The PDK used here is ASAP7 with modified .lib files: the timing, capacitance and power values were changed, while the .lef, .gds and wire RC files are unchanged. All results below are for the modified .lib, and differ from what the original PDK gives.

==> src/rtl/median_stream_filter_if.sv <==
// Sample-stream bundle for median_stream_filter: one unsigned sample in and
// one ranked sample out per cycle. There is no backpressure in either direction.
interface median_stream_filter_if #(
  parameter int WIDTH = 8
);
  logic             in_valid;
  logic [WIDTH-1:0] in_data;
  logic [1:0]       mode;
  logic             clear;
  logic             out_valid;
  logic [WIDTH-1:0] out_data;
  logic             full;

  modport master (
    output in_valid, in_data, mode, clear,
    input  out_valid, out_data, full
  );

  modport slave (
    input  in_valid, in_data, mode, clear,
    output out_valid, out_data, full
  );
endinterface

==> src/rtl/median_stream_filter.sv <==
// Sliding-window rank filter. It keeps the last WIN samples and emits the
// median, minimum or maximum of the window one cycle after each accept.
module median_stream_filter #(
  parameter int WIDTH = 8,
  parameter int WIN   = 3
) (
  input  logic                   clk,
  input  logic                   rst_n,
  median_stream_filter_if.slave  bus
);

  localparam int FILL_W = $clog2(WIN + 1);
  localparam int RANK_W = $clog2(WIN);

  localparam logic [FILL_W-1:0] FILL_MAX  = FILL_W'(WIN);
  localparam logic [FILL_W-1:0] FILL_LAST = FILL_W'(WIN - 1);
  localparam logic [RANK_W-1:0] RANK_MIN  = '0;
  localparam logic [RANK_W-1:0] RANK_MED  = RANK_W'((WIN - 1) / 2);
  localparam logic [RANK_W-1:0] RANK_MAX  = RANK_W'(WIN - 1);

  typedef enum logic [1:0] {
    MODE_MEDIAN     = 2'd0,
    MODE_MIN        = 2'd1,
    MODE_MAX        = 2'd2,
    MODE_MEDIAN_ALT = 2'd3
  } mode_e;

  if (WIN < 3 || WIN > 9 || (WIN % 2) == 0) begin : g_bad_win
    $error("median_stream_filter: WIN must be odd and within 3..9");
  end
  if (WIDTH < 2 || WIDTH > 16) begin : g_bad_width
    $error("median_stream_filter: WIDTH must be within 2..16");
  end

  logic [WIDTH-1:0]  win  [WIN];
  logic [FILL_W-1:0] fill;
  logic              out_valid_q;
  logic [WIDTH-1:0]  out_data_q;

  logic [WIDTH-1:0]  cand [WIN];
  logic [RANK_W-1:0] rank [WIN];
  logic [RANK_W-1:0] target;
  logic [WIDTH-1:0]  selected;

  // The candidate window is the window as it will look after this accept.
  always_comb begin
    cand[0] = bus.in_data;
    for (int k = 1; k < WIN; k++) begin
      cand[k] = win[k-1];
    end
  end

  // The index tie-break makes the ranks a permutation, so exactly one
  // element matches any target rank.
  always_comb begin
    for (int i = 0; i < WIN; i++) begin
      // NOTE: give every always_comb output a value before the conditional
      // logic. Otherwise some path leaves it unassigned and a latch is inferred.
      rank[i] = '0;
      for (int j = 0; j < WIN; j++) begin
        if (j != i && (cand[j] < cand[i] || (cand[j] == cand[i] && j < i))) begin
          rank[i] = rank[i] + RANK_W'(1);
        end
      end
    end
  end

  always_comb begin
    case (mode_e'(bus.mode))
      MODE_MIN:        target = RANK_MIN;
      MODE_MAX:        target = RANK_MAX;
      MODE_MEDIAN,
      MODE_MEDIAN_ALT: target = RANK_MED;
      default:         target = RANK_MED;
    endcase
  end

  always_comb begin
    selected = '0;
    for (int i = 0; i < WIN; i++) begin
      if (rank[i] == target) begin
        selected = selected | cand[i];
      end
    end
  end

  always_ff @(posedge clk or negedge rst_n) begin
    if (!rst_n) begin
      // NOTE: the window is a small flop array. It is reset on purpose so that
      // no sample from before the reset can be observed afterwards.
      for (int k = 0; k < WIN; k++) begin
        win[k] <= '0;
      end
      fill        <= '0;
      out_valid_q <= 1'b0;
      out_data_q  <= '0;
    end else begin
      // NOTE: state registers take non-blocking assignments, so every
      // right-hand side reads the value from before this edge.
      out_valid_q <= 1'b0;

      if (bus.in_valid) begin
        win[0] <= bus.in_data;
        for (int k = 1; k < WIN; k++) begin
          win[k] <= win[k-1];
        end
      end

      if (bus.clear) begin
        // A flush that arrives with a sample restarts the window with that
        // sample and produces no output.
        fill <= bus.in_valid ? FILL_W'(1) : '0;
      end else if (bus.in_valid) begin
        if (fill != FILL_MAX) begin
          fill <= fill + FILL_W'(1);
        end
        if (fill >= FILL_LAST) begin
          out_valid_q <= 1'b1;
          out_data_q  <= selected;
        end
      end
    end
  end

  assign bus.out_valid = out_valid_q;
  assign bus.out_data  = out_data_q;
  assign bus.full      = (fill == FILL_MAX);

endmodule

==> src/flat_wrapper.sv <==
// flat-port wrapper written by rule: the top's interface ports become plain ports
module median_stream_filter_flat 
#(
  parameter int WIDTH = 8,
  parameter int WIN   = 3
)
  (clk, rst_n, bus_in_valid, bus_in_data, bus_mode, bus_clear, bus_out_valid, bus_out_data, bus_full);
  median_stream_filter_if #(.WIDTH(WIDTH)) bus_i ();
  input  logic clk;
  input  logic rst_n;
  input wire logic [$bits(bus_i.in_valid)-1:0] bus_in_valid;
  input wire logic [$bits(bus_i.in_data)-1:0] bus_in_data;
  input wire logic [$bits(bus_i.mode)-1:0] bus_mode;
  input wire logic [$bits(bus_i.clear)-1:0] bus_clear;
  output wire logic [$bits(bus_i.out_valid)-1:0] bus_out_valid;
  output wire logic [$bits(bus_i.out_data)-1:0] bus_out_data;
  output wire logic [$bits(bus_i.full)-1:0] bus_full;
  assign bus_i.in_valid = bus_in_valid;
  assign bus_i.in_data = bus_in_data;
  assign bus_i.mode = bus_mode;
  assign bus_i.clear = bus_clear;
  assign bus_out_valid = bus_i.out_valid;
  assign bus_out_data = bus_i.out_data;
  assign bus_full = bus_i.full;
  median_stream_filter #(.WIDTH(WIDTH), .WIN(WIN)) u_core (.clk(clk), .rst_n(rst_n), .bus(bus_i));
endmodule
==> config.mk <==
export PLATFORM = asap7
export DESIGN_NAME = median_stream_filter_flat
export DESIGN_NICKNAME = d
export VERILOG_FILES = /design/src/rtl/median_stream_filter_if.sv /design/src/rtl/median_stream_filter.sv /design/src/flat_wrapper.sv
export SDC_FILE = /design/constraint.sdc
export NUM_CORES = 1
export LEC_CHECK = 0
export ABC_CLOCK_PERIOD_IN_PS = 490
export BUFFER_PORTS_ARGS = -buffer_cell BUFx4_ASAP7_75t_R
export CORE_ASPECT_RATIO = 0.6
export CORE_UTILIZATION = 58
export CORNER = WC
export CTS_BUF_LIST = BUFx8_ASAP7_75t_R
export DETAILED_ROUTE_END_ITERATION = 10
export PLACE_DENSITY = 0.8
export SLEW_MARGIN = 20
export SYNTH_ARGS = -nofsm -noshare
export SYNTH_HDL_FRONTEND = slang
export SYNTH_SLANG_ARGS = --single-unit
export WC_NLDM_LIB_FILES = /design/modified/asap7sc7p5t_AO_RVT_SS_nldm_211120.lib /design/modified/asap7sc7p5t_INVBUF_RVT_SS_nldm_220122.lib /design/modified/asap7sc7p5t_OA_RVT_SS_nldm_211120.lib /design/modified/asap7sc7p5t_SIMPLE_RVT_SS_nldm_211120.lib /design/modified/asap7sc7p5t_SEQ_RVT_SS_nldm_220123.lib
==> constraint.sdc <==
# times in ps, capacitances in fF
create_clock -name clk -period 490 [get_ports clk]
set_input_delay 49 -clock clk [delete_from_list [all_inputs] [get_ports clk]]
set_output_delay 49 -clock clk [all_outputs]
set_load 0.5 [all_outputs]
==> asap7_excerpts/config.mk <==
# Excerpt of asap7/config.mk
# The design's config.mk overrides what is set with ?=.
export DONT_USE_CELLS          = *x1p*_ASAP7* *xp*_ASAP7*
export DONT_USE_CELLS          += SDF* ICG*
export IO_PLACER_H             ?= M4
export IO_PLACER_V             ?= M5
export MIN_ROUTING_LAYER       ?= M2
export MIN_CLK_ROUTING_LAYER   ?= M4
export MAX_ROUTING_LAYER       ?= M7
==> asap7_excerpts/tech.lef <==
# Excerpt of asap7/lef/asap7_tech_1x_201209.lef
LAYER M2
  TYPE ROUTING ;
  DIRECTION HORIZONTAL ;
  WIDTH 0.018 ;
  PITCH 0.045 0.036 ;
END M2
LAYER M3
  TYPE ROUTING ;
  DIRECTION VERTICAL ;
  PITCH 0.036 ;
  WIDTH 0.018 ;
END M3
LAYER M4
  TYPE ROUTING ;
  DIRECTION HORIZONTAL ;
  PITCH 0.048 ;
  WIDTH 0.024 ;
END M4
LAYER M5
  TYPE ROUTING ;
  DIRECTION VERTICAL ;
  PITCH 0.048 ;
  WIDTH 0.024 ;
END M5
LAYER M6
  TYPE ROUTING ;
  DIRECTION HORIZONTAL ;
  PITCH 0.064 ;
  WIDTH 0.032 ;
END M6
LAYER M7
  TYPE ROUTING ;
  DIRECTION VERTICAL ;
  PITCH 0.064 ;
  WIDTH 0.032 ;
  TYPE ROUTING ;
  DIRECTION VERTICAL ;
END M7
# Excerpt of asap7/lef/asap7sc7p5t_28_R_1x_220121a.lef
SITE asap7sc7p5t
  CLASS CORE ;
  SIZE 0.054 BY 0.270 ;
END asap7sc7p5t
==> asap7_excerpts/setRC.tcl <==
# Excerpt of asap7/setRC.tcl
# Resistance in kohm and capacitance in fF, per um of wire. Final timing uses extracted values instead.
set_layer_rc -layer M2 -resistance 4.62311E-02 -capacitance 1.84542E-01
set_layer_rc -layer M3 -resistance 3.63251E-02 -capacitance 1.53955E-01
set_layer_rc -layer M4 -resistance 2.03083E-02 -capacitance 1.89434E-01
set_layer_rc -layer M5 -resistance 1.93005E-02 -capacitance 1.71593E-01
set_layer_rc -layer M6 -resistance 1.18619E-02 -capacitance 1.76146E-01
set_layer_rc -layer M7 -resistance 1.25311E-02 -capacitance 1.47030E-01
set_wire_rc -signal -resistance 3.23151E-02 -capacitance 1.73323E-01
set_wire_rc -clock -resistance 5.13971E-02 -capacitance 1.44549E-01
==> asap7_excerpts/modified/cells.lib <==
/* Modified .lib (not the original ASAP7 values) */
/* Excerpt of the modified library that the flow read. It holds, for a selection of cell families,
   the type with the most instances after synthesis (run 1). Some cells of the worst setup path
   after synthesis (run 1) are included. Some of that path's arcs have their delay table, with only
   the index points near the path's slews and loads. Where several tables fit an arc's edges, the
   slowest sets its delay; tables that set no delay on this path are left out. The other tables are
   samples, cut to their first index points. Units and nominal conditions, the same in each file,
   are given once. Everything else is left out. */
/* /design/modified/asap7sc7p5t_AO_RVT_SS_nldm_211120.lib (modified) */
library (asap7sc7p5t_AO_RVT_SS_nldm_211120) {
  delay_model : table_lookup;
  capacitive_load_unit (1,ff);
  leakage_power_unit : "1pW";
  time_unit : "1ps";
  voltage_unit : "1V";
  nom_voltage : 0.63;
  lu_table_template (delay_template_7x7_x1) {
    variable_1 : input_net_transition;
    variable_2 : total_output_net_capacitance;
  }
  cell (AO21x1_ASAP7_75t_R) {
    area : 0.08748;
    leakage_power () {
      value : 1164.77;
    }
    pin (Y) {
      direction : output;
      function : "(A1 * A2) + (B)";
    }
    pin (A1) {
      direction : input;
      capacitance : 0.601972;
      rise_capacitance : 0.601972;
      fall_capacitance : 0.59326;
    }
    pin (A2) {
      direction : input;
      capacitance : 0.618055;
      rise_capacitance : 0.617776;
      fall_capacitance : 0.618055;
    }
    pin (B) {
      direction : input;
      capacitance : 0.619095;
      rise_capacitance : 0.614649;
      fall_capacitance : 0.619095;
    }
  }
  cell (AO221x2_ASAP7_75t_R) {
    area : 0.16038;
    pin (Y) {
      direction : output;
      function : "(A1 * A2) + (B1 * B2) + (C)";
      timing () {
        related_pin : "B1";
        timing_sense : positive_unate;
        timing_type : combinational;
        when : "(A1 * !A2 * B2 * !C)";
        cell_fall (delay_template_7x7_x1) {
          index_1 ("10, 20");
          index_2 ("2.88, 5.76");
          values ( \
            "49.852, 58.3624", \
            "51.7553, 60.26" \
          );
        }
      }
    }
    pin (A1) {
      direction : input;
      capacitance : 0.510691;
      rise_capacitance : 0.505806;
      fall_capacitance : 0.510691;
    }
    pin (A2) {
      direction : input;
      capacitance : 0.473348;
      rise_capacitance : 0.472538;
      fall_capacitance : 0.473348;
    }
    pin (B1) {
      direction : input;
      capacitance : 0.565771;
      rise_capacitance : 0.565422;
      fall_capacitance : 0.565771;
    }
    pin (B2) {
      direction : input;
      capacitance : 0.527188;
      rise_capacitance : 0.527188;
      fall_capacitance : 0.522754;
    }
    pin (C) {
      direction : input;
      capacitance : 0.52394;
      rise_capacitance : 0.519361;
      fall_capacitance : 0.52394;
    }
  }
}
/* /design/modified/asap7sc7p5t_INVBUF_RVT_SS_nldm_220122.lib (modified) */
library (asap7sc7p5t_INVBUF_RVT_SS_nldm_211120) {
  lu_table_template (delay_template_7x7_x1) {
    variable_1 : input_net_transition;
    variable_2 : total_output_net_capacitance;
  }
  cell (BUFx2_ASAP7_75t_R) {
    area : 0.0729;
    leakage_power () {
      value : 1376.71;
    }
    pin (Y) {
      direction : output;
      function : "A";
    }
    pin (A) {
      direction : input;
      capacitance : 0.44572;
      rise_capacitance : 0.44572;
      fall_capacitance : 0.44561;
    }
  }
  cell (BUFx6f_ASAP7_75t_R) {
    area : 0.1458;
    pin (Y) {
      direction : output;
      function : "A";
      timing () {
        related_pin : "A";
        timing_sense : positive_unate;
        timing_type : combinational;
        cell_fall (delay_template_7x7_x1) {
          index_1 ("20, 40, 80");
          index_2 ("2.88, 5.76");
          values ( \
            "28.8082, 32.1925", \
            "35.6888, 39.0962", \
            "45.8207, 49.4843" \
          );
        }
      }
    }
    pin (A) {
      direction : input;
      capacitance : 0.984931;
      rise_capacitance : 0.984931;
      fall_capacitance : 0.983858;
    }
  }
  cell (INVx1_ASAP7_75t_R) {
    area : 0.04374;
    leakage_power () {
      value : 544.512;
    }
    pin (Y) {
      direction : output;
      function : "!A";
      timing () {
        related_pin : "A";
        timing_sense : negative_unate;
        timing_type : combinational;
        cell_rise (delay_template_7x7_x1) {
          index_1 ("5, 10");
          index_2 ("0.72, 1.44");
          values ( \
            "7.65074, 11.2599", \
            "9.01323, 12.6473" \
          );
        }
      }
    }
    pin (A) {
      direction : input;
      capacitance : 0.520889;
      rise_capacitance : 0.520889;
      fall_capacitance : 0.520301;
    }
  }
}
/* /design/modified/asap7sc7p5t_OA_RVT_SS_nldm_211120.lib (modified) */
library (asap7sc7p5t_OA_RVT_SS_nldm_211120) {
  lu_table_template (delay_template_7x7_x1) {
    variable_1 : input_net_transition;
    variable_2 : total_output_net_capacitance;
  }
  power_lut_template (power_template_7x7_x1) {
    variable_1 : input_transition_time;
    variable_2 : total_output_net_capacitance;
  }
  cell (OA211x2_ASAP7_75t_R) {
    area : 0.11664;
    pin (Y) {
      direction : output;
      function : "(A1 * B * C) + (A2 * B * C)";
      timing () {
        related_pin : "C";
        timing_sense : positive_unate;
        timing_type : combinational;
        when : "(A1 * A2 * B)";
        cell_fall (delay_template_7x7_x1) {
          index_1 ("10, 20, 40");
          index_2 ("1.44, 2.88");
          values ( \
            "49.4936, 54.9587", \
            "52.4225, 57.8967", \
            "58.8804, 64.3238" \
          );
        }
      }
    }
    pin (A1) {
      direction : input;
      capacitance : 0.470619;
      rise_capacitance : 0.468056;
      fall_capacitance : 0.470619;
    }
    pin (A2) {
      direction : input;
      capacitance : 0.500659;
      rise_capacitance : 0.500659;
      fall_capacitance : 0.500191;
    }
    pin (B) {
      direction : input;
      capacitance : 0.37954;
      rise_capacitance : 0.37954;
      fall_capacitance : 0.374332;
    }
    pin (C) {
      direction : input;
      capacitance : 0.390162;
      rise_capacitance : 0.390162;
      fall_capacitance : 0.383;
    }
  }
  cell (OA21x2_ASAP7_75t_R) {
    area : 0.10206;
    leakage_power () {
      value : 1921.67;
    }
    pin (Y) {
      direction : output;
      function : "(A1 * B) + (A2 * B)";
      internal_power () {
        related_pin : "B";
        when : "(!A1 * A2)";
        rise_power (power_template_7x7_x1) {
          index_1 ("5, 10, 20");
          index_2 ("1.44, 2.88");
          values ( \
            "0.165185, 0.172441", \
            "0.162874, 0.169874", \
            "0.15897, 0.16531" \
          );
        }
      }
    }
    pin (A1) {
      direction : input;
      capacitance : 0.533525;
      rise_capacitance : 0.528664;
      fall_capacitance : 0.533525;
    }
    pin (A2) {
      direction : input;
      capacitance : 0.564641;
      rise_capacitance : 0.564641;
      fall_capacitance : 0.563831;
    }
    pin (B) {
      direction : input;
      capacitance : 0.552872;
      rise_capacitance : 0.552872;
      fall_capacitance : 0.546569;
    }
  }
}
/* /design/modified/asap7sc7p5t_SIMPLE_RVT_SS_nldm_211120.lib (modified) */
library (asap7sc7p5t_SIMPLE_RVT_SS_nldm_211120) {
  lu_table_template (delay_template_7x7_x1) {
    variable_1 : input_net_transition;
    variable_2 : total_output_net_capacitance;
  }
  power_lut_template (power_template_7x7_x1) {
    variable_1 : input_transition_time;
    variable_2 : total_output_net_capacitance;
  }
  cell (AND4x1_ASAP7_75t_R) {
    area : 0.10206;
    leakage_power () {
      value : 1120.55;
    }
    pin (Y) {
      direction : output;
      function : "(A * B * C * D)";
      timing () {
        related_pin : "B";
        timing_sense : positive_unate;
        timing_type : combinational;
        cell_fall (delay_template_7x7_x1) {
          index_1 ("5, 10, 20");
          index_2 ("0.72, 1.44");
          values ( \
            "11.8819, 14.0961", \
            "12.8808, 15.0911", \
            "14.8882, 17.1112" \
          );
        }
      }
      internal_power () {
        related_pin : "D";
        rise_power (power_template_7x7_x1) {
          index_1 ("5, 10, 20");
          index_2 ("0.72, 1.44, 2.88");
          values ( \
            "0.0696396, 0.071567, 0.0740757", \
            "0.0680689, 0.0698146, 0.072365", \
            "0.0657108, 0.0674838, 0.0699515" \
          );
        }
      }
    }
    pin (A) {
      direction : input;
      capacitance : 0.680265;
      rise_capacitance : 0.679456;
      fall_capacitance : 0.680265;
    }
    pin (B) {
      direction : input;
      capacitance : 0.628457;
      rise_capacitance : 0.628457;
      fall_capacitance : 0.617622;
    }
    pin (C) {
      direction : input;
      capacitance : 0.62399;
      rise_capacitance : 0.62399;
      fall_capacitance : 0.611271;
    }
    pin (D) {
      direction : input;
      capacitance : 0.647572;
      rise_capacitance : 0.647572;
      fall_capacitance : 0.633206;
    }
  }
  cell (MAJx2_ASAP7_75t_R) {
    area : 0.13122;
    leakage_power () {
      value : 1829.64;
    }
    pin (Y) {
      direction : output;
      function : "(A * B) + (A * C) + (B * C)";
      timing () {
        related_pin : "A";
        timing_sense : positive_unate;
        timing_type : combinational;
        cell_rise (delay_template_7x7_x1) {
          index_1 ("5, 10, 20");
          index_2 ("1.44, 2.88, 5.76");
          values ( \
            "22.5141, 26.6956, 33.9369", \
            "23.5971, 27.767, 35.0171", \
            "25.8671, 30.0278, 37.2641" \
          );
        }
      }
    }
    pin (A) {
      direction : input;
      capacitance : 0.572556;
      rise_capacitance : 0.572262;
      fall_capacitance : 0.572556;
    }
    pin (B) {
      direction : input;
      capacitance : 1.07762;
      rise_capacitance : 1.06896;
      fall_capacitance : 1.07762;
    }
    pin (C) {
      direction : input;
      capacitance : 0.9091;
      rise_capacitance : 0.9091;
      fall_capacitance : 0.907341;
    }
  }
  cell (NAND2x1_ASAP7_75t_R) {
    area : 0.08748;
    leakage_power () {
      value : 866.915;
    }
    pin (Y) {
      direction : output;
      function : "(!A) + (!B)";
      timing () {
        related_pin : "A";
        timing_sense : negative_unate;
        timing_type : combinational;
        cell_rise (delay_template_7x7_x1) {
          index_1 ("5, 10");
          index_2 ("0.72, 1.44, 2.88");
          values ( \
            "8.7558, 11.5321, 16.9678", \
            "9.71755, 12.5177, 17.976" \
          );
        }
      }
    }
    pin (A) {
      direction : input;
      capacitance : 1.11913;
      rise_capacitance : 1.11913;
      fall_capacitance : 1.07983;
    }
    pin (B) {
      direction : input;
      capacitance : 1.11858;
      rise_capacitance : 1.11847;
      fall_capacitance : 1.11858;
    }
  }
  cell (NOR2x1_ASAP7_75t_R) {
    area : 0.08748;
    leakage_power () {
      value : 1014.4;
    }
    pin (Y) {
      direction : output;
      function : "(!A * !B)";
      timing () {
        related_pin : "A";
        timing_sense : negative_unate;
        timing_type : combinational;
        cell_rise (delay_template_7x7_x1) {
          index_1 ("5, 10, 20");
          index_2 ("0.72, 1.44");
          values ( \
            "9.34295, 12.4585", \
            "10.4365, 13.5751", \
            "12.3295, 15.4916" \
          );
        }
      }
    }
    pin (A) {
      direction : input;
      capacitance : 1.02482;
      rise_capacitance : 0.99527;
      fall_capacitance : 1.02482;
    }
    pin (B) {
      direction : input;
      capacitance : 1.04166;
      rise_capacitance : 1.04166;
      fall_capacitance : 1.03978;
    }
  }
  cell (OR5x1_ASAP7_75t_R) {
    area : 0.11664;
    leakage_power () {
      value : 366.643;
    }
    pin (Y) {
      direction : output;
      function : "(A) + (B) + (C) + (D) + (E)";
      timing () {
        related_pin : "E";
        timing_sense : positive_unate;
        timing_type : combinational;
        cell_fall (delay_template_7x7_x1) {
          index_1 ("5, 10");
          index_2 ("0.72, 1.44");
          values ( \
            "47.3283, 52.0792", \
            "48.1073, 52.8603" \
          );
        }
      }
    }
    pin (A) {
      direction : input;
      capacitance : 0.618314;
      rise_capacitance : 0.618314;
      fall_capacitance : 0.615649;
    }
    pin (B) {
      direction : input;
      capacitance : 0.556466;
      rise_capacitance : 0.548484;
      fall_capacitance : 0.556466;
    }
    pin (C) {
      direction : input;
      capacitance : 0.554488;
      rise_capacitance : 0.544097;
      fall_capacitance : 0.554488;
    }
    pin (D) {
      direction : input;
      capacitance : 0.556127;
      rise_capacitance : 0.543887;
      fall_capacitance : 0.556127;
    }
    pin (E) {
      direction : input;
      capacitance : 0.603738;
      rise_capacitance : 0.590232;
      fall_capacitance : 0.603738;
    }
  }
  cell (TIEHIx1_ASAP7_75t_R) {
    area : 0.04374;
    leakage_power () {
      value : 0.530404;
    }
    pin (H) {
      direction : output;
      function : "1";
    }
  }
  cell (XOR2x1_ASAP7_75t_R) {
    area : 0.17496;
    pin (Y) {
      direction : output;
      function : "(A * !B) + (!A * B)";
      timing () {
        related_pin : "A";
        timing_sense : positive_unate;
        timing_type : combinational;
        when : "!B";
        cell_fall (delay_template_7x7_x1) {
          index_1 ("5, 10, 20");
          index_2 ("0.72, 1.44");
          values ( \
            "33.0268, 35.9473", \
            "34.218, 37.1589", \
            "36.517, 39.4562" \
          );
        }
      }
    }
    pin (A) {
      direction : input;
      capacitance : 1.66094;
      rise_capacitance : 1.66094;
      fall_capacitance : 1.6417;
    }
    pin (B) {
      direction : input;
      capacitance : 1.67002;
      rise_capacitance : 1.67002;
      fall_capacitance : 1.61527;
    }
  }
  cell (XOR2x2_ASAP7_75t_R) {
    area : 0.16038;
    leakage_power () {
      value : 2435.73;
    }
    pin (Y) {
      direction : output;
      function : "(A * !B) + (!A * B)";
    }
    pin (A) {
      direction : input;
      capacitance : 0.999761;
      rise_capacitance : 0.924538;
      fall_capacitance : 0.999761;
    }
    pin (B) {
      direction : input;
      capacitance : 1.06336;
      rise_capacitance : 1.06336;
      fall_capacitance : 1.05392;
    }
  }
}
/* /design/modified/asap7sc7p5t_SEQ_RVT_SS_nldm_220123.lib (modified) */
library (asap7sc7p5t_SEQ_RVT_SS_nldm_220123) {
  lu_table_template (delay_template_7x7) {
    variable_1 : input_net_transition;
    variable_2 : total_output_net_capacitance;
  }
  power_lut_template (passive_power_template_7x1) {
    variable_1 : input_transition_time;
  }
  cell (DFFASRHQNx1_ASAP7_75t_R) {
    area : 0.37908;
    leakage_power () {
      value : 1922.11;
    }
    pin (QN) {
      direction : output;
      function : "IQN";
      timing () {
        related_pin : "CLK";
        timing_sense : non_unate;
        timing_type : rising_edge;
        cell_fall (delay_template_7x7) {
          index_1 ("5, 10");
          index_2 ("0.72, 1.44, 2.88");
          values ( \
            "47.4037, 52.9221, 61.2975", \
            "48.4847, 54.0154, 62.3925" \
          );
        }
      }
    }
    pin (CLK) {
      direction : input;
      capacitance : 0.577196;
      rise_capacitance : 0.577196;
      fall_capacitance : 0.576417;
      internal_power () {
        when : "(!D * !RESETN * !SETN * !QN)";
        rise_power (passive_power_template_7x1) {
          index_1 ("5, 10, 20");
          values ( \
            "0.199532, 0.198054, 0.195714" \
          );
        }
      }
    }
    pin (D) {
      direction : input;
      capacitance : 0.701989;
      rise_capacitance : 0.701989;
      fall_capacitance : 0.693852;
    }
    pin (RESETN) {
      direction : input;
      capacitance : 0.936353;
      rise_capacitance : 0.936353;
      fall_capacitance : 0.932418;
    }
    pin (SETN) {
      direction : input;
      capacitance : 1.36513;
      rise_capacitance : 1.36513;
      fall_capacitance : 1.36445;
    }
    ff (IQN,IQNN) {
      clear : "!SETN";
      clocked_on : "CLK";
      next_state : "!D";
      preset : "!RESETN";
    }
  }
}
Results with the modified .lib:
# After elaboration in Yosys (flattened, before gate mapping)
# Index checks and enable logic that the tools add are counted.
[word_totals]
word_cells = 56
register_bits = 27
output_inout_bits = 10
in_bits = 14
[classes]
n_eq_ne = 11
n_mux = 17
n_reduce_logical = 9
bitwise = 3
magnitude_cmp = 7
n_addsub = 4
[ops]
columns = ["op", "count"]
rows = [
  ["less-than comparator 8 bit", 6],
  ["== test 8 bit", 3],
  ["two-way mux 8 bit", 3],
  ["OR 8 bit", 2],
  ["two-way mux 2 bit", 6],
  ["two-way mux 1 bit", 7],
  ["adder 1 x 1 -> 2 bit, second input constant", 3],
  ["== test 2 bit", 3],
  ["== test 2 bit, second input constant", 3],
  ["one-hot mux 2 bit (3 select lines)", 1],
  ["nonzero test 2 bit", 2],
  ["logical OR 1 bit", 3],
  ["AND reduction 3 bit", 1],
  ["adder 2 x 1 -> 2 bit, second input constant", 1],
  ["== test 2 x 1 -> 1 bit, second input constant", 1],
  [">= comparator 2 bit, second input constant", 1],
  ["zero test 2 bit", 1],
  ["!= test 2 bit, second input constant", 1],
  ["AND reduction 2 bit", 1],
  ["OR reduction 2 bit", 1],
  ["NOT 1 bit", 1],
]

# Depth between registers and ports, before layout
# Gate-level depths: netlist (run 1).
[logic_depth]
depth_word = 10
depth_mapped = 10
mapped_depth_nobuf = 8

# Least setup slack after synthesis (run 1)
# OpenSTA, ideal clock, no wires.
[synth_path]
path_type = "reg-to-reg"
start = "reg u_core.win, in the netlist u_core.cand[6]"
end = "reg u_core.out_data_q[7], in the netlist u_core.bus.out_data[7]"
stages_incl_launch_ff = 11
synth_period_minus_slack_ps = 428.0
path_slack_ps = 62.0
arrival_ps = 420.8
n_path_buf = 2
required_time_ps = 482.8
setup_ps = 7.2
cell_sequence = "DFFASRHQNx1 BUFx6f XOR2x1 OA211x2 OA211x2 AO221x2 AND2x4 BUFx12f AND4x1 OR5x1 OA31x2"
[synth_between]
elab_chain_len = 8
elab_cells_between_ends = 21
classes_between = "add/sub (1); order compare (4); eq/ne (5); mux (7); bitwise (2); reduce/logical (2)"
[synth_lines]
columns = ["element", "line_no", "rtl"]
rows = [
  ["start: declaration", "median_stream_filter.sv:35", "logic [WIDTH-1:0] win [WIN];"],
  ["start signal: indexed assignment", "median_stream_filter.sv:105", "win[k] <= win[k-1];"],
  ["less-than comparator 8 bit", "median_stream_filter.sv:61", "if (j != i && (cand[j] < cand[i] || (cand[j] == cand[i] && j < i))) begin"],
  ["two-way mux 2 bit", "median_stream_filter.sv:61", ""],
  ["== test 2 bit", "median_stream_filter.sv:81", "if (rank[i] == target) begin"],
  ["two-way mux 8 bit", "median_stream_filter.sv:81", ""],
  ["OR 8 bit", "median_stream_filter.sv:82", "selected = selected | cand[i];"],
  ["two-way mux 8 bit", "median_stream_filter.sv:81", ""],
  ["OR 8 bit", "median_stream_filter.sv:82", ""],
  ["two-way mux 8 bit (*)", "median_stream_filter.sv:81", ""],
  ["end signal: assignment", "median_stream_filter.sv:119", "out_data_q <= selected;"],
  ["end: declaration", "median_stream_filter.sv:38", "logic [WIDTH-1:0] out_data_q;"],
]
# Mark *: on every way between the ends. The rest lies on a longest branch, timed or not.
# A chain may end at the register's enable or synchronous reset.

# Worst setup path after layout (run 1)
# Same ends and word-level chain as after synthesis.

# Cells and area after synthesis (run 1), for the excerpt's cell types
[synth_cells_by_type]
columns = ["cell_type", "count", "total_area_um2"]
rows = [
  ["INVx1", 31, 1.356],
  ["OA21x2", 29, 2.960],
  ["DFFASRHQNx1", 27, 10.235],
  ["AND4x1", 24, 2.449],
  ["NAND2x1", 21, 1.837],
  ["AO21x1", 10, 0.875],
  ["BUFx2", 10, 0.729],
  ["XOR2x2", 8, 1.283],
  ["OR5x1", 8, 0.933],
  ["NOR2x1", 6, 0.525],
  ["OA211x2", 5, 0.583],
  ["BUFx6f", 4, 0.583],
  ["XOR2x1", 2, 0.350],
  ["AO221x2", 2, 0.321],
  ["MAJx2", 1, 0.131],
  ["TIEHIx1", 1, 0.044],
  ["other types (28)", 83, 10.993],
  ["all cells", 272, 36.188],
]

# Slew, load and delay along the worst setup path after synthesis (run 1)
# OpenSTA, ideal clock, no wires.
[synth_launch]
path_type = "reg-to-reg"
launch_clock_arrival_ps = 0.0
[synth_path_arcs]
columns = ["cell_type", "pins", "edge_in_out", "input_transition_ps", "output_load_fF", "arc_delay_ps", "out_arrival_ps"]
rows = [
  ["DFFASRHQNx1", "CLK -> QN", "rise -> fall", 0.0, 0.98, 48.3, 48.3],
  ["BUFx6f", "A -> Y", "fall -> fall", 22.8, 5.53, 32.9, 81.2],
  ["XOR2x1", "A -> Y", "fall -> fall", 16.8, 0.38, 34.4, 115.6],
  ["OA211x2", "C -> Y", "fall -> fall", 12.9, 1.96, 52.3, 167.9],
  ["OA211x2", "B -> Y", "fall -> fall", 23.7, 0.57, 47.9, 215.9],
  ["AO221x2", "B1 -> Y", "fall -> fall", 17.4, 5.70, 59.6, 275.4],
  ["AND2x4", "B -> Y", "fall -> fall", 37.6, 5.61, 23.6, 299.1],
  ["BUFx12f", "A -> Y", "fall -> fall", 12.0, 6.17, 26.5, 325.5],
  ["AND4x1", "B -> Y", "fall -> fall", 13.1, 0.60, 13.2, 338.7],
  ["OR5x1", "E -> Y", "fall -> fall", 6.7, 1.04, 49.7, 388.4],
  ["OA31x2", "A3 -> Y", "fall -> fall", 19.9, 0.69, 32.4, 420.8],
]
[synth_capture]
arrival_ps = 420.8
required_time_ps = 482.8
path_slack_ps = 62.0

Results with the modified .lib:
==> out/qor.csv, run 1 <==
stage;metric;value;unit
outcome;status;finished, final reports clean;
die;initial_utilization;60.01;%
worst_setup_path;cp_max_fo;11;
worst_setup_path;worstSetupPathType;reg2reg;
worst_setup_path;max_stage_delay;80;ps
clocking;postCtsSetupRepairBufs;0;
die;core_area;60.30;µm²
timing;worst_slack;42.91;ps
worst_setup_path;r2r_end;u_core.bus.out_data[7];
clocking;cts_root_buffer;BUFx8;
global_route;grt_busiest_layer;M2;
min_path;min_from;bus_clear;
synth;ys_types;44;
power;ir_drop;0.003044;V
detailed_routing;wl_per_cell;2.066;µm
timing;hold_slack;6.106;ps
synth;yosysWarnings;1;
global_route;globalRoutem4Util;3.502;%
worst_setup_path;crit_arrival;500;ps
placement;gp_congestion;0.5477;
power;combPwrFrac;49.1;%
clocking;cts_buffers;3;
global_route;grt_usage;9.045;%
worst_setup_path;crit_top_cell;OA211x2;
job;cap_viol_max_count;0;
power;switching_power;77.00;µW
timing;setup_violations;0;
placement;dp.cells;343;
placement;dpl.hpwl;523.1;µm
layout;post_layout_nonfiller_instances;347;
clocking;cts_tree;built;
timing;rsz0062_at_grt;false;
layout;layout_common_cells;31 x INVx1, 29 x OA21x2, 27 x DFFASRHQNx1, 27 x TIEHIx1, 24 x AND4x1;
detailed_routing;detail-route-antenna-nets;0;
min_path;min_to;u_core.fill[1];
timing;clock_skew;4.369;ps
power;pwr-share-seq;31.3;%
global_route;use_m3;15.90;%
clocking;htreeDepth;1;
synth;synthFlopType;DFFASRHQNx1;
worst_setup_path;slowest_stage;DFFASRHQNx1;
timing;maxSlewViolCount;0;
global_route;grt_pass1_wl;1168;µm
min_path;min_path_cells;2;
power;powerDensity;5124;nW/µm²
min_path;min_path_type;in2reg;
global_route;grt_pass1_vias;2373;
global_route;gr-usage-m2;23.85;%
die;dieHeight;8.118;µm
die;fp-row-count;22;
detailed_routing;drt-pass1-iter-count;3;
worst_setup_path;path_cells;XOR2x1 -> OA211x2 -> OA211x2 -> AO221x2 -> NAND2x2 -> BUFx6f -> AND4x1 -> OR5x1 -> OA31x2;
synth;synthCells;272;
layout;synthToLayoutAreaGrowth;7.533;%
timing;worst_pin_slew;180.2;ps
clocking;clk_latency;70;ps
clocking;cts.repair.resized;0;
clocking;path_clk_slew;34;ps
layout;stdcell_area;38.91;µm²
worst_setup_path;r2r-start;u_core.cand[6];
layout;fillers;330;
detailed_routing;viasPerCell;7.911;
power;power.leakage;0.2594;µW
layout;drive_above_1_share;38.94;%
detailed_routing;drc_errors;0;
timing;hold_viol;0;
synth;ys_ff_latch;27;
layout;antenna_cells;0;
layout;nNetsFinal;318;
worst_setup_path;cp_data_required_time;543;ps
timing;finalSetupTns;0;ps
worst_setup_path;end_kind;flop;
clocking;cts_hold_buffers;0;
power;p_sw_share;38.62;%
power;clock_power_share;19.6;%
power;internal_power;122.1;µW
die;die_area;99.02;µm²
synth;synth_area;36.19;µm²
die;die_w;12.20;µm
worst_setup_path;rr_worst_depth;9;
synth;synth-seq-area-share;28.28;%
timing;layout_min_cycle_time;447.1;ps
clocking;cts_buffer_depth;2;
layout;final_common_cell;INVx1;
die;ios;24;
detailed_routing;wirelength;717;µm
worst_setup_path;start_kind;flop;
synth;avgSynthCellArea;0.1330;µm²
detailed_routing;drtIter0Drc;72;
global_route;grt_max_degree;28;
layout;multi_input_area;21.49;µm²
synth;async_flop_share;100.0;%
layout;seq_area;10.24;µm²
timing;post-route-period-util;91.24;%
placement;numPortBuffers;23;
placement;place_area;38.27;µm²
timing;slew_headroom;43.69;%
clocking;cts_sinks;27;
timing;fmax;2.237;GHz
placement;post-place-ws;32.05;ps
worst_setup_path;r2r_slack;43;ps
detailed_routing;vias;2745;
global_route;grt_overflow_total;0;
[power groups by stage]
stage                     clock network [µW]  registers (µW)  logic [µW]
after floorplan                            0            60.3        86.2
after global placement                     0            63.1        96.5
after detailed placement                   0            63.4        97.3
after CTS                               39.5            62.4        97.7
after global routing                    40.4            63.1         102
final                                   39.1            62.3        97.9
[sequential cells by signal (all words and copies together) (netlist names)]
| signal | cells |
|---|---|
| u_core.fill | 2 |
| u_core.cand | 16 |
| u_core.bus.out_valid | 1 |
| u_core.bus.out_data | 8 |
[layout make-up]
type	count	area share [%]
Sequential cell	27	26.30
Clock buffer	3	1.349
Multi-Input combinational cell	187	55.23
Inverter	32	3.634
Tap cell	44	3.297
Timing Repair Buffer	26	6.857
Tie cell	27	3.035
Clock inverter	1	0.2997
[per-layer routing]
metal	routed length, µm	share of wire (%)	vias up
M2	281	39	1498
M4	112	16	16
M5	9	1.3	0
M3	313	44	222
M7	0	0	-
M6	0	0	0
M1	-	-	1009
[worst max path at each step]
stage | from | endpoint | slack, ps | cells after the start
floorplan | u_core.cand[6] | u_core.bus.out_data[7] | 62 | 10
global placement | bus_in_data[6] | u_core.bus.out_data[7] | 37 | 10
detailed placement | bus_in_data[6] | u_core.bus.out_data[7] | 32 | 10
CTS | u_core.cand[6] | u_core.bus.out_data[7] | 46 | 9
global route | u_core.cand[6] | u_core.bus.out_data[6] | 37 | 9
finish | u_core.cand[6] | u_core.bus.out_data[7] | 43 | 9
[critical path: cells and delay by family, from the launching register on]
family	cells	cell delay [ps]
xor+xnor	1	43
simple gates	3	70
flops	1	80
compound gates	4	198
buf+inv	1	36
[per-stage QoR]
stage	total power, µW	util [%]
2_1_floorplan	146.4	-
3_3_place_gp	159.6	63.47
3_5_place_dp	160.7	63.47
4_1_cts	199.6	64.53
5_1_grt	205.7	64.53
6_report	199.4	64.53
[synth_stat cells, drive strengths merged (4+ instances only)]
cell type	instances	area share [%]
OA211	5	1.6
DFFASRHQN	27	28
AND4	33	9.7
XOR2	10	4.5
AND3	5	1.2
BUF	25	8.3
AO22	6	2.2
AO21	11	2.7
OR2	4	0.97
OR5	9	2.9
NAND2	22	5.5
AND2	12	3.1
INV	32	3.9
AO221	4	1.7
NOR2	6	1.5
OA21	29	8.2
XNOR2	4	1.8
OA31	8	4.8
[cells by family (layout without fill, tap and decap cells)]
logic type / after synthesis / count (layout) / share of synthesized area, %
DFF: 27 / 27 / 28.28
and+or+nand+nor: 97 / 97 / 26.47
other: 1 / 27 / 0.1209
buffers and inverters: 57 / 62 / 12.21
adders and majority gates: 1 / 1 / 0.3626
AOI/OAI and AO/OA: 75 / 75 / 26.27
xor gates and xnor gates: 14 / 14 / 6.285
(Power assumes the default switching activity.)
==> inputs of run 2 (changes only) <==
--- a/config.mk
+++ b/config.mk
@@ -7,10 +7,10 @@
 export LEC_CHECK = 0
 export ABC_CLOCK_PERIOD_IN_PS = 490
 export BUFFER_PORTS_ARGS = -buffer_cell BUFx4_ASAP7_75t_R
-export CORE_ASPECT_RATIO = 0.6
 export CORE_UTILIZATION = 58
 export CORNER = WC
-export CTS_BUF_LIST = BUFx8_ASAP7_75t_R
+export CTS_BUF_LIST = BUFx2_ASAP7_75t_R BUFx4_ASAP7_75t_R BUFx8_ASAP7_75t_R
+export CTS_CLUSTER_DIAMETER = 40
 export DETAILED_ROUTE_END_ITERATION = 10
 export PLACE_DENSITY = 0.8
 export SLEW_MARGIN = 20
Results with the modified .lib:
==> run 2 against run 1 <==
First-iteration DRC count decreased by 64%. Clock-buffer cell count unchanged. Final area about the same. Clock power decreased by 39%. Combinational power decreased by 1%. Highest routed layer unchanged. Wire length decreased by 13%. Clock skew increased by 6.0 ps. Non-clock buffer count increased by 1. Cell count increased by 3.7%. Critical path depth unchanged. Core utilization increased by 1.3 points. Sequential power about the same.
==> out/qor.csv, run 2 (synthesized netlist as in run 1, its figures left out) <==
stage;metric;value;unit
clocking;cts_tree;built;
clocking;cts_root_buffer;BUFx2;
timing;finalSetupTns;0;ps
placement;gp_congestion;0.5314;
detailed_routing;detail-route-antenna-nets;0;
detailed_routing;drc_errors;0;
power;power.leakage;0.2532;µW
layout;utilization;65.79;%
timing;layout_min_cycle_time;457.0;ps
power;ir_drop;0.001349;V
clocking;cts_hold_buffers;2;
layout;final_common_cell;INVx1;
timing;fmax;2.188;GHz
global_route;grt_max_degree;28;
detailed_routing;drtIter0Drc;26;
worst_setup_path;start_kind;flop;
timing;rsz0062_at_grt;false;
timing;clock_skew;10.38;ps
global_route;grt_pass1_wl;1028;µm
timing;worst_pin_slew;185.9;ps
detailed_routing;wl_per_cell;1.742;µm
clocking;cts_buffer_depth;2;
clocking;htreeDepth;1;
timing;hold_slack;6.394;ps
worst_setup_path;path_cells;XOR2x1 -> OA211x2 -> OA211x2 -> AO221x2 -> NAND2x2 -> BUFx6f -> AND4x1 -> OR5x1 -> OA31x2;
job;cap_viol_max_count;0;
worst_setup_path;crit_cells;9;
die;ios;24;
detailed_routing;vias;2602;
die;dieHeight;9.898;µm
clocking;path_clk_slew;88;ps
die;core_area;59.19;µm²
layout;drive_above_1_share;38.82;%
layout;layout_common_cells;32 x INVx1, 29 x OA21x2, 27 x DFFASRHQNx1, 27 x TIEHIx1, 24 x AND4x1;
worst_setup_path;cp_data_required_time;557;ps
layout;largest_reg_flops;16;
timing;maxSlewViolCount;0;
clocking;postCtsSetupRepairBufs;0;
die;initial_utilization;61.13;%
worst_setup_path;worst-path-buf-inv;1;
worst_setup_path;max_stage_delay;90;ps
clocking;cts_sinks;27;
detailed_routing;viasPerCell;7.228;
detailed_routing;wirelength;627;µm
worst_setup_path;cp_max_fo;10;
die;die_w;9.898;µm
placement;numPortBuffers;23;
layout;multi_input_area;21.49;µm²
die;die_area;97.97;µm²
worst_setup_path;crit_top_cell;OA211x2;
detailed_routing;drt-pass1-iter-count;3;
timing;setup_violations;0;
worst_setup_path;slowest_stage;DFFASRHQNx1;
worst_setup_path;end_kind;flop;
clocking;cts_buffers;3;
layout;fillers;327;
placement;place_area;38.53;µm²
global_route;grt_usage;7.904;%
layout;nNetsFinal;319;
worst_setup_path;crit_arrival;524;ps
die;fp-row-count;28;
layout;antenna_cells;0;
worst_setup_path;crit_family;compound AO/OA/AOI/OAI gates;
timing;post-route-period-util;93.27;%
worst_setup_path;worstSetupPathType;reg2reg;
global_route;grt_pass1_vias;2305;
timing;hold_viol;0;
min_path;min_path_cells;3;
clocking;cts.repair.resized;0;
outcome;status;finished, final reports clean;
layout;seq_area;10.24;µm²
worst_setup_path;rr_worst_depth;9;
clocking;clk_latency;83;ps
global_route;grt_overflow_total;0;
min_path;min_path_type;in2reg;
layout;synthToLayoutAreaGrowth;7.614;%
placement;dpl.hpwl;475.4;µm
power;powerDensity;4694;nW/µm²
timing;slew_headroom;41.91;%
layout;stdcell_area;38.94;µm²
-- run 2: cell count changes in the layout (fill, tap and decap cells not counted), sizes merged --
cell / change
BUF: +1
-- run 2: path summary, 6_finish.rpt --
kind / from / end / slack, ps
setup / recovery: u_core.cand[6] / u_core.bus.out_data[4] / 33
hold / removal: bus_clear / u_core.fill[1] / 6
setup reg to reg: u_core.cand[6] / u_core.bus.out_data[4] / 33
hold reg to reg: u_core.cand[12] / u_core.cand[4] / 72
max in group asynchronous: rst_n / u_core.cand[6] / 437
min in group asynchronous: rst_n / u_core.cand[9] / 19
-- run 2: final cells by class --
class | instances | share of cell area, %
clock inverters | 1 | 0.1123
repair buffers | 27 | 7.001
clock buffers | 3 | 0.5616
flip-flops and latches | 27 | 26.28
inverters | 32 | 3.632
well taps | 56 | 4.193
tie cells | 27 | 3.033
multi-input cells | 187 | 55.19
-- run 2: power by group --
part           switching [µW]  internal (µW)
registers                10.1           52.0
logic                    44.5           51.9
clock network            18.6           5.39
total                    73.2            109
-- run 2: per-layer routing --
metal	wire (µm)	track usage [%]	vias to the layer above
M1	-	-	1011
M2	240	18.61	1420
M3	304	16.16	155
M4	66	1.695	16
M5	15	1.895	0
M6	0	0	0
M7	0	0	-
-- run 2: worst reg2reg max path, delay by kind of cell (launching register included) --
family | cells | stage delay (ps)
buffers and inverters | 1 | 37
xor gates and xnor gates | 1 | 44
and+or+nand+nor | 3 | 74
AOI/OAI and AO/OA | 4 | 198
DFF | 1 | 90
-- run 2: per-stage QoR --
stage | cells | setup WS [ps] | total power (µW)
2_1_floorplan | 298 | 61.97 | 146.4
4_1_cts | 360 | 37.21 | 183.2
3_5_place_dp | 354 | 30.01 | 159.6
6_report | 360 | 32.97 | 182.8
3_3_place_gp | 354 | 33.69 | 158.8
5_1_grt | 360 | 30.44 | 189.5
==> inputs of run 3 (changes only) <==
--- a/config.mk
+++ b/config.mk
@@ -5,8 +5,9 @@
 export SDC_FILE = /design/constraint.sdc
 export NUM_CORES = 1
 export LEC_CHECK = 0
-export ABC_CLOCK_PERIOD_IN_PS = 490
+export ABC_CLOCK_PERIOD_IN_PS = 455
 export BUFFER_PORTS_ARGS = -buffer_cell BUFx4_ASAP7_75t_R
+export CORE_MARGIN = 2
 export CORE_UTILIZATION = 58
 export CORNER = WC
 export CTS_BUF_LIST = BUFx2_ASAP7_75t_R BUFx4_ASAP7_75t_R BUFx8_ASAP7_75t_R
==> constraint.sdc (replaced) <==
# times in ps, capacitances in fF
create_clock -name clk -period 455 [get_ports clk]
set_input_delay 45.5 -clock clk [delete_from_list [all_inputs] [get_ports clk]]
set_output_delay 45.5 -clock clk [all_outputs]
set_load 0.5 [all_outputs]
Results with the modified .lib:
==> run 3 against run 2 <==
Global-route usage decreased by 1.9 points. Critical path depth down 1. Power up 10%. Combinational power is 12% higher. Sequential cell count stayed put. Clock skew up 0.48 ps. Sequential share of layout area down 0.52 points. Worst setup slack worse by 16 ps. Sequential power increased by 6.4%. Clock-buffer cell count is the same. First-iteration DRC count rose to 4.1 times the previous value. Largest power group unchanged.
==> out/qor.csv, run 3 (synthesized netlist as in run 1, its figures left out) <==
stage;metric;value;unit
outcome;status;finished, final reports clean;
power;p_sw_share;39.92;%
timing;clock_skew;10.86;ps
timing;layout_min_cycle_time;437.7;ps
global_route;grt_usage;6.052;%
power;combPwrFrac;53.6;%
layout;layout_common_cells;31 x INVx1, 29 x OA21x2, 27 x DFFASRHQNx1, 27 x TIEHIx1, 24 x AND4x1;
timing;hold_viol;0;
timing;finalSetupTns;0;ps
timing;maxSlewViolCount;0;
die;ios;24;
layout;largest_reg_flops;16;
die;initial_utilization;61.13;%
clocking;cts_tree;built;
worst_setup_path;crit_arrival;522;ps
detailed_routing;vias;2680;
timing;setup_violations;0;
worst_setup_path;r2r_slack;17;ps
clocking;postCtsSetupRepairBufs;0;
power;switching_power;80.61;µW
clocking;path_clk_slew;90;ps
layout;fillers;345;
worst_setup_path;cp_max_fo;17;
clocking;cts_sinks;27;
layout;drive_above_1_share;40.71;%
layout;post_layout_nonfiller_instances;368;
worst_setup_path;end_kind;flop;
global_route;grt_max_degree;28;
placement;numPortBuffers;23;
clocking;cts_root_buffer;BUFx2;
global_route;grt_pass1_wl;1138;µm
placement;dp.cells;361;
timing;fmax;2.285;GHz
die;fp-row-count;28;
detailed_routing;wl_per_cell;1.870;µm
detailed_routing;wirelength;688;µm
clocking;cts_buffer_depth;2;
power;ir_drop;0.001341;V
clocking;htreeDepth;1;
power;pwr-share-seq;32.8;%
detailed_routing;drt-pass1-iter-count;3;
layout;antenna_cells;0;
timing;worst_pin_slew;187.9;ps
detailed_routing;viasPerCell;7.283;
die;die_area;141.6;µm²
layout;final_common_cell;INVx1;
timing;slew_headroom;41.29;%
power;powerDensity;5082;nW/µm²
layout;multi_input_area;21.49;µm²
die;dieHeight;11.90;µm
placement;dpl.hpwl;522.1;µm
clocking;clk_latency;85;ps
global_route;grt_overflow_total;0;
layout;synthToLayoutAreaGrowth;9.789;%
power;clock_power_share;13.6;%
detailed_routing;detail-route-antenna-nets;0;
die;core_area;59.19;µm²
timing;rsz0062_at_grt;false;
layout;nNetsFinal;327;
job;cap_viol_max_count;0;
worst_setup_path;cp_data_required_time;539;ps
timing;post-route-period-util;96.21;%
die;die_w;11.90;µm
layout;seq_area;10.24;µm²
worst_setup_path;worstSetupPathType;reg2reg;
clocking;cts_buffers;3;
power;internal_power;121.0;µW
detailed_routing;drc_errors;0;
detailed_routing;drtIter0Drc;106;
placement;gp_congestion;0.5527;
power;power.leakage;0.2628;µW
global_route;grt_pass1_vias;2396;
worst_setup_path;start_kind;flop;
min_path;min_path_type;in2async;
==> run 3: changes by cell type in the layout (fill, tap and decap cells not counted), sizes merged <==
cell	before	now
BUF	30	38
==> run 3: power by group through the flow <==
stage	registers, µW	clock network (µW)	logic [µW]
global placement	67.3	0	107
finish	66.2	27.5	108
floorplan	64.9	0	92.8
detailed placement	67.5	0	108
global route	67.3	30.0	113
CTS	66.3	28.3	108
==> run 3: metal layers <==
layer  up-vias  share of wire (%)  wire length (µm)  GRT usage, %
M1        1027                  -                 -             -
M2        1433                 35               243         13.95
M3         201                 49               337         12.05
M4          19                 13                88         1.896
M5           0                2.8                19         1.446
M6           0                  0                 0             0
M7           -                  0                 0             0
==> run 3: critical path: stages (launching register included) <==
cell         delay [ps]
DFFASRHQNx1          86
XOR2x2               49
AO221x1              40
OR4x1                44
AOI21x1              35
NOR2x1               63
AO31x2               52
OA21x2               36
OA31x2               32
==> run 3: layout make-up <==
| cell class | instances | area share, % |
|---|---|---|
| Timing Repair Buffer | 35 | 8.734 |
| Tie cell | 27 | 2.972 |
| Tap cell | 56 | 4.110 |
| Clock buffer | 3 | 0.5505 |
| Inverter | 32 | 3.560 |
| Multi-Input combinational cell | 187 | 54.09 |
| Sequential cell | 27 | 25.76 |
| Clock inverter | 1 | 0.2202 |
==> run 3: through the flow <==
step	util [%]	total power, µW	worst slack, ps	hold slack, ps	cell area (µm²)
after global placement	66.23	174.2	12.58	71.70	39.21
final	67.12	201.9	17.27	13.92	39.73
after CTS	67.12	203.0	20.00	13.29	39.73
after global routing	67.12	210.5	11.80	12.22	39.73
after floorplan	-	157.6	26.97	28.83	37.32
after detailed placement	66.23	175.4	8.542	73.21	39.21
==> run 3: final timing paths <==
kind	end	depth (start not counted)	start
max reg2reg	u_core.bus.out_data[3]	8	u_core.cand[15]
min	u_core.cand[9]	2	rst_n
min reg2reg	u_core.cand[4]	2	u_core.cand[12]
max	u_core.bus.out_data[3]	8	u_core.cand[15]
min in group clk	u_core.cand[12]	3	bus_in_data[4]
max in group asynchronous	u_core.bus.out_data[4]	2	rst_n
==> run 3: repair_timing <==
action / CTS / global route
resized for setup: 0 / 0
hold endpoints to repair: 28 / 0
hold buffers: 3 / 0
